[src/rtl/light_hash_des.sv]
// Byte-serial 32-bit hash: every message byte is mixed into the state through the
// eight DES S-boxes, then a fold of the message length is mixed in to give the digest.
module light_hash_des (
    input  logic        clk,
    input  logic        rst_n,
    input  logic        M_valid,
    input  logic [7:0]  M,
    input  logic [63:0] input_lenght,
    output logic        hash_ready,
    output logic [31:0] digest
);

    localparam logic [31:0] IV = 32'h3D7A_9C15;

    // DES S1..S8, each flattened as row*16 + column
    localparam logic [3:0] SBOX [8][64] = '{
        '{4'd14, 4'd4,  4'd13, 4'd1,  4'd2,  4'd15, 4'd11, 4'd8,  4'd3,  4'd10, 4'd6,  4'd12, 4'd5,  4'd9,  4'd0,  4'd7,
          4'd0,  4'd15, 4'd7,  4'd4,  4'd14, 4'd2,  4'd13, 4'd1,  4'd10, 4'd6,  4'd12, 4'd11, 4'd9,  4'd5,  4'd3,  4'd8,
          4'd4,  4'd1,  4'd14, 4'd8,  4'd13, 4'd6,  4'd2,  4'd11, 4'd15, 4'd12, 4'd9,  4'd7,  4'd3,  4'd10, 4'd5,  4'd0,
          4'd15, 4'd12, 4'd8,  4'd2,  4'd4,  4'd9,  4'd1,  4'd7,  4'd5,  4'd11, 4'd3,  4'd14, 4'd10, 4'd0,  4'd6,  4'd13},
        '{4'd15, 4'd1,  4'd8,  4'd14, 4'd6,  4'd11, 4'd3,  4'd4,  4'd9,  4'd7,  4'd2,  4'd13, 4'd12, 4'd0,  4'd5,  4'd10,
          4'd3,  4'd13, 4'd4,  4'd7,  4'd15, 4'd2,  4'd8,  4'd14, 4'd12, 4'd0,  4'd1,  4'd10, 4'd6,  4'd9,  4'd11, 4'd5,
          4'd0,  4'd14, 4'd7,  4'd11, 4'd10, 4'd4,  4'd13, 4'd1,  4'd5,  4'd8,  4'd12, 4'd6,  4'd9,  4'd3,  4'd2,  4'd15,
          4'd13, 4'd8,  4'd10, 4'd1,  4'd3,  4'd15, 4'd4,  4'd2,  4'd11, 4'd6,  4'd7,  4'd12, 4'd0,  4'd5,  4'd14, 4'd9},
        '{4'd10, 4'd0,  4'd9,  4'd14, 4'd6,  4'd3,  4'd15, 4'd5,  4'd1,  4'd13, 4'd12, 4'd7,  4'd11, 4'd4,  4'd2,  4'd8,
          4'd13, 4'd7,  4'd0,  4'd9,  4'd3,  4'd4,  4'd6,  4'd10, 4'd2,  4'd8,  4'd5,  4'd14, 4'd12, 4'd11, 4'd15, 4'd1,
          4'd13, 4'd6,  4'd4,  4'd9,  4'd8,  4'd15, 4'd3,  4'd0,  4'd11, 4'd1,  4'd2,  4'd12, 4'd5,  4'd10, 4'd14, 4'd7,
          4'd1,  4'd10, 4'd13, 4'd0,  4'd6,  4'd9,  4'd8,  4'd7,  4'd4,  4'd15, 4'd14, 4'd3,  4'd11, 4'd5,  4'd2,  4'd12},
        '{4'd7,  4'd13, 4'd14, 4'd3,  4'd0,  4'd6,  4'd9,  4'd10, 4'd1,  4'd2,  4'd8,  4'd5,  4'd11, 4'd12, 4'd4,  4'd15,
          4'd13, 4'd8,  4'd11, 4'd5,  4'd6,  4'd15, 4'd0,  4'd3,  4'd4,  4'd7,  4'd2,  4'd12, 4'd1,  4'd10, 4'd14, 4'd9,
          4'd10, 4'd6,  4'd9,  4'd0,  4'd12, 4'd11, 4'd7,  4'd13, 4'd15, 4'd1,  4'd3,  4'd14, 4'd5,  4'd2,  4'd8,  4'd4,
          4'd3,  4'd15, 4'd0,  4'd6,  4'd10, 4'd1,  4'd13, 4'd8,  4'd9,  4'd4,  4'd5,  4'd11, 4'd12, 4'd7,  4'd2,  4'd14},
        '{4'd2,  4'd12, 4'd4,  4'd1,  4'd7,  4'd10, 4'd11, 4'd6,  4'd8,  4'd5,  4'd3,  4'd15, 4'd13, 4'd0,  4'd14, 4'd9,
          4'd14, 4'd11, 4'd2,  4'd12, 4'd4,  4'd7,  4'd13, 4'd1,  4'd5,  4'd0,  4'd15, 4'd10, 4'd3,  4'd9,  4'd8,  4'd6,
          4'd4,  4'd2,  4'd1,  4'd11, 4'd10, 4'd13, 4'd7,  4'd8,  4'd15, 4'd9,  4'd12, 4'd5,  4'd6,  4'd3,  4'd0,  4'd14,
          4'd11, 4'd8,  4'd12, 4'd7,  4'd1,  4'd14, 4'd2,  4'd13, 4'd6,  4'd15, 4'd0,  4'd9,  4'd10, 4'd4,  4'd5,  4'd3},
        '{4'd12, 4'd1,  4'd10, 4'd15, 4'd9,  4'd2,  4'd6,  4'd8,  4'd0,  4'd13, 4'd3,  4'd4,  4'd14, 4'd7,  4'd5,  4'd11,
          4'd10, 4'd15, 4'd4,  4'd2,  4'd7,  4'd12, 4'd9,  4'd5,  4'd6,  4'd1,  4'd13, 4'd14, 4'd0,  4'd11, 4'd3,  4'd8,
          4'd9,  4'd14, 4'd15, 4'd5,  4'd2,  4'd8,  4'd12, 4'd3,  4'd7,  4'd0,  4'd4,  4'd10, 4'd1,  4'd13, 4'd11, 4'd6,
          4'd4,  4'd3,  4'd2,  4'd12, 4'd9,  4'd5,  4'd15, 4'd10, 4'd11, 4'd14, 4'd1,  4'd7,  4'd6,  4'd0,  4'd8,  4'd13},
        '{4'd4,  4'd11, 4'd2,  4'd14, 4'd15, 4'd0,  4'd8,  4'd13, 4'd3,  4'd12, 4'd9,  4'd7,  4'd5,  4'd10, 4'd6,  4'd1,
          4'd13, 4'd0,  4'd11, 4'd7,  4'd4,  4'd9,  4'd1,  4'd10, 4'd14, 4'd3,  4'd5,  4'd12, 4'd2,  4'd15, 4'd8,  4'd6,
          4'd1,  4'd4,  4'd11, 4'd13, 4'd12, 4'd3,  4'd7,  4'd14, 4'd10, 4'd15, 4'd6,  4'd8,  4'd0,  4'd5,  4'd9,  4'd2,
          4'd6,  4'd11, 4'd13, 4'd8,  4'd1,  4'd4,  4'd10, 4'd7,  4'd9,  4'd5,  4'd0,  4'd15, 4'd14, 4'd2,  4'd3,  4'd12},
        '{4'd13, 4'd2,  4'd8,  4'd4,  4'd6,  4'd15, 4'd11, 4'd1,  4'd10, 4'd9,  4'd3,  4'd14, 4'd5,  4'd0,  4'd12, 4'd7,
          4'd1,  4'd15, 4'd13, 4'd8,  4'd10, 4'd3,  4'd7,  4'd4,  4'd12, 4'd5,  4'd6,  4'd11, 4'd0,  4'd14, 4'd9,  4'd2,
          4'd7,  4'd11, 4'd4,  4'd1,  4'd9,  4'd12, 4'd14, 4'd2,  4'd0,  4'd6,  4'd10, 4'd13, 4'd15, 4'd3,  4'd5,  4'd8,
          4'd2,  4'd1,  4'd14, 4'd7,  4'd4,  4'd10, 4'd8,  4'd13, 4'd15, 4'd12, 4'd9,  4'd0,  4'd3,  4'd5,  4'd6,  4'd11}
    };

    typedef enum logic [1:0] {IDLE, ABSORB, FINAL, DONE} state_t;

    // Nibble i is wrapped by two neighbouring byte bits to form the 6-bit S-box input
    function automatic logic [31:0] roundFn(input logic [31:0] h, input logic [7:0] b);
        logic [31:0] n;
        logic [5:0]  x;
        n = '0;
        for (int i = 0; i < 8; i++) begin
            x = {b[i], h[4*i +: 4], b[3'(i + 7)]};
            n[4*i +: 4] = SBOX[i][{x[5], x[0], x[4:1]}];
        end
        return {n[26:0], n[31:27]} ^ h;
    endfunction

    state_t      r_state;
    logic [31:0] r_hash;
    logic [63:0] r_count;
    logic [63:0] r_len;
    logic        r_ready;
    logic [31:0] r_digest;

    state_t      w_stateNext;
    logic [31:0] w_hashNext;
    logic [63:0] w_countNext;
    logic [63:0] w_lenNext;
    logic        w_readyNext;
    logic [31:0] w_digestNext;

    logic [31:0] w_roundH;
    logic [7:0]  w_roundB;
    logic [31:0] w_round;
    logic [63:0] w_lenEff;
    logic [7:0]  w_lenFold;

    assign w_lenEff  = (input_lenght == 64'd0) ? 64'd1 : input_lenght;
    assign w_lenFold = r_len[7:0]   ^ r_len[15:8]  ^ r_len[23:16] ^ r_len[31:24] ^
                       r_len[39:32] ^ r_len[47:40] ^ r_len[55:48] ^ r_len[63:56];

    // A single round instance is shared: the first byte starts from IV, FINAL mixes in the length fold
    assign w_roundH = (r_state == ABSORB || r_state == FINAL) ? r_hash : IV;
    assign w_roundB = (r_state == FINAL) ? w_lenFold : M;
    assign w_round  = roundFn(w_roundH, w_roundB);

    always_comb begin
        w_stateNext  = r_state;
        w_hashNext   = r_hash;
        w_countNext  = r_count;
        w_lenNext    = r_len;
        w_readyNext  = r_ready;
        w_digestNext = r_digest;
        case (r_state)
            IDLE, DONE: begin
                if (M_valid) begin
                    w_lenNext   = w_lenEff;
                    w_hashNext  = w_round;
                    w_countNext = 64'd1;
                    w_readyNext = 1'b0;
                    w_stateNext = (w_lenEff == 64'd1) ? FINAL : ABSORB;
                end
            end
            ABSORB: begin
                if (M_valid) begin
                    w_hashNext  = w_round;
                    w_countNext = r_count + 64'd1;
                    if (r_count + 64'd1 == r_len) begin
                        w_stateNext = FINAL;
                    end
                end
            end
            FINAL: begin
                w_hashNext   = w_round;
                w_digestNext = w_round;
                w_readyNext  = 1'b1;
                w_stateNext  = DONE;
            end
            default: w_stateNext = IDLE;
        endcase
    end

    // rst_n is active-high despite its name
    always_ff @(posedge clk) begin
        if (rst_n) begin
            r_state  <= IDLE;
            r_hash   <= IV;
            r_count  <= 64'd0;
            r_len    <= 64'd0;
            r_ready  <= 1'b0;
            r_digest <= 32'h0;
        end else begin
            r_state  <= w_stateNext;
            r_hash   <= w_hashNext;
            r_count  <= w_countNext;
            r_len    <= w_lenNext;
            r_ready  <= w_readyNext;
            r_digest <= w_digestNext;
        end
    end

    assign hash_ready = r_ready;
    assign digest     = r_digest;

endmodule

[config.mk]
export PLATFORM = asap7
export DESIGN_NAME = light_hash_des
export DESIGN_NICKNAME = d
export VERILOG_FILES = /design/src/rtl/light_hash_des.sv
export SDC_FILE = /design/constraint.sdc
export NUM_CORES = 1
export LEC_CHECK = 0
export BUFFER_PORTS_ARGS = -buffer_cell BUFx3_ASAP7_75t_R
export CAP_MARGIN = 20
export CORE_ASPECT_RATIO = 0.5
export CORE_MARGIN = 1
export CORE_UTILIZATION = 57
export CORNER = TC
export CTS_BUF_LIST = BUFx4_ASAP7_75t_R BUFx8_ASAP7_75t_R
export DETAILED_ROUTE_END_ITERATION = 8
export PLACE_DENSITY_LB_ADDON = 0.3
export SLEW_MARGIN = 0
export SYNTH_ARGS = -nofsm -noshare
export SYNTH_HDL_FRONTEND = slang
export SYNTH_SLANG_ARGS = --single-unit
export TNS_END_PERCENT = 1
[constraint.sdc]
# times in ps, capacitances in fF
create_clock -name clk -period 493 [get_ports clk]
set_clock_uncertainty 15 [all_clocks]
set_input_delay 98.6 -clock clk [delete_from_list [all_inputs] [get_ports clk]]
set_output_delay 98.6 -clock clk [all_outputs]
set_load 0.5 [all_outputs]
==> impl_metrics.env <==
export IMPL_period_share_pct=107
export IMPL_cap_viol_max_count=0
export IMPL_whs_ps=41.7
export IMPL_vias=19500
export IMPL_rows=53
export IMPL_status="complete, but fails checks"
export IMPL_powerDensity_nw_per_um2=14100
export IMPL_placed_cells=2254
export IMPL_dp_slack_ps=-32.2
export IMPL_path_class="reg -> reg"
export IMPL_instances_no_fill=2295
export IMPL_setup_tns_ps=-66.7
export IMPL_cts_tree="done"
export IMPL_placed_area_um2=256
export IMPL_area_delta_synth_final_pct=11.1
export IMPL_wl_m2_um=2180
export IMPL_drc=0
export IMPL_grt_use_m2_pct=33.8
export IMPL_syn_nets=2051
export IMPL_viasPerCell=8.50
export IMPL_synth_warning_count=1
export IMPL_slew_limit_headroom_pct=45.0
export IMPL_ir_worst_vdd_v=0.00520
export IMPL_grt_max_degree=80
export IMPL_rsz0062_at_grt="yes"
export IMPL_io_buffers=107
export IMPL_slew_viol_final=0
export IMPL_top_usage_layer="M2"
export IMPL_hp_class="in -> reg"
export IMPL_gr_usage_all_layers_pct=14.1
export IMPL_num_io_pins=108
export IMPL_synth_main_ff_cell="DFFHQNx1"
export IMPL_worstPathArrival_ps=579
export IMPL_grt_overflow=0
export IMPL_yosysSeqAreaShare_pct=24.0
export IMPL_n_antenna_cell=0
export IMPL_drive_gt1_share_pct=44.5
export IMPL_grt_pass1_wl_um=9110
export IMPL_cts_sinks=195
export IMPL_synth_distinct_cells=42
export IMPL_r2r_slack_ps=-36
export IMPL_end_kind="flip-flop"
export IMPL_power_mw=3.69
export IMPL_synth_area_um2=236
export IMPL_violations="negative setup slack"
export IMPL_yosysTopAreaCell="DFFHQNx1"
export IMPL_synth_seq_cells=195
export IMPL_wl_m3_um=2920
export IMPL_worst_pin_slew_ps=176
export IMPL_htree_levels=4
export IMPL_final_util_pct=63.9
export IMPL_critical_path_max_fanout=5
export IMPL_coreArea_um2=411
export IMPL_grt_use_m3_pct=28.8
export IMPL_design_area_um2=263
export IMPL_first_pass_iters=6
export IMPL_numCtsBuffers=17
export IMPL_p_leak_nw=251
export IMPL_syn_inst=1976
export IMPL_async_reset_ff_share_pct=0
export IMPL_setup_viol=2
export IMPL_synthTopCellsByArea="DFFHQNx1 (24%), XNOR2x2 (10%), OA211x2 (6.9%), AO21x1 (6.3%), NAND2x1 (5.6%)"
export IMPL_clk_path_buf_depth=2
export IMPL_fmax_mhz=1890
export IMPL_clock_latency_ps=71
export IMPL_wl_um=5970
export IMPL_drt_iter0_drc=565
export IMPL_ant_nets=0
export IMPL_cp_required_ps=543
export IMPL_final_nets=2224
export IMPL_finalHoldViolCount=0
export IMPL_die_y_um=16.4
export IMPL_root_buffer="BUFx8"
export IMPL_dieArea_um2=505
export IMPL_critPathLaunchType="flip-flop"
export IMPL_gp_routability_congestion=0.650
export IMPL_dpl_hpwl_um=4430
export IMPL_dr_wl_m4_um=713
export IMPL_setup_ws_ps=-36.2
export IMPL_post_route_min_period_ps=529
export IMPL_start_util_pct=57.5
export IMPL_grtUsagem4_pct=2.97
export IMPL_die_w_um=30.8
export IMPL_clkTransAtPathRegs_ps=23
export IMPL_synth_avg_cell_area_um2=0.120
export IMPL_post_drt_wl_per_cell_um=2.60
export IMPL_hold_buffers=0
export IMPL_grt_pass1_vias=17200
export IMPL_yosys_area_top_type_share_pct=24.0
cell type report:
cell class | instances | area (um^2)
multi-input cells | 1488 | 162
fillers | 2205 | 148
flip-flops and latches | 195 | 56.9
repair buffers | 315 | 28.3
inverters | 132 | 5.80
well taps | 133 | 3.88
clock buffers | 19 | 3.32
clock inverters | 13 | 2.62
layout by cell type (no fill, tap or decap), drive strengths merged, types with 85 or more instances in the layout:
cell type	instances
OR3	111
NAND2	152
NOR2	85
OA211	139
AND2	107
XNOR2	152
OA21	106
DFFHQN	195
INV	139
OR4	88
AO21	171
BUF	334
cells by family after synthesis:
kind of cell,count (synthesis),share of synthesized area [%]
and+or+nand+nor,706,27.5
adders and majority gates,10,0.555
buffers and inverters,293,7.52
xor gates and xnor gates,192,13.0
AOI/OAI and AO/OA,580,27.3
DFF,195,24.0
critical path, stage by stage, from the launching register on:
cell and delay, ps:
DFFHQNx1 67, OR5x1 55, OR4x1 48, OR4x2 52, OR4x2 54, XNOR2x1 25
OR5x1 42, OR5x1 41, OR5x1 55, AO221x1 33, OA211x2 35
registers in the layout (all words and copies together) (netlist names):
| signal | cells |
|---|---|
| r_count | 64 |
| r_len | 64 |
| digest | 32 |
| r_hash | 32 |
| r_state | 2 |
| hash_ready | 1 |
power by group:
part           internal [mW]  total, mW  switching, mW
logic                   1.33       2.50           1.17
registers              0.676      0.850          0.174
clock network          0.148      0.345          0.197
path summary, 6_finish.rpt:
| check | startpoint | end | depth (start not counted) |
|---|---|---|---|
| setup / recovery | r_count[34] | r_state[0] | 10 |
| hold / removal | input_lenght[7] | r_len[7] | 2 |
| setup reg to reg | r_count[34] | r_state[0] | 10 |
| hold reg to reg | digest[0] | digest[0] | 2 |
synth_stat cells (all sizes together) (29+ instances only):
library cell / count
OR4: 88
AND3: 65
NAND2: 152
OAI21: 29
INV: 132
XOR2: 40
OA211: 139
AND2: 107
BUF: 161
DFFHQN: 195
OR3: 111
XNOR2: 152
NOR2: 85
AO21: 171
OR2: 41
OR5: 32
OA21: 106
AOI21: 30
metal layers:
layer / part of all wire (%) / vias up
M1: - / 7369
M2: 36 / 10500
M3: 49 / 1430
M4: 12 / 189
M5: 2.6 / 2
M6: 0 / 0
M7: 0 / -
repair_timing:
| item | CTS | global route |
|---|---|---|
| resized for setup | 2 | 1 |
| pin swaps | 15 | 3 |
| endpoints found under the setup margin | 2 | 2 |
| setup buffers | 9 | 0 |
No activity file was read; power rests on OpenSTA's default activity.
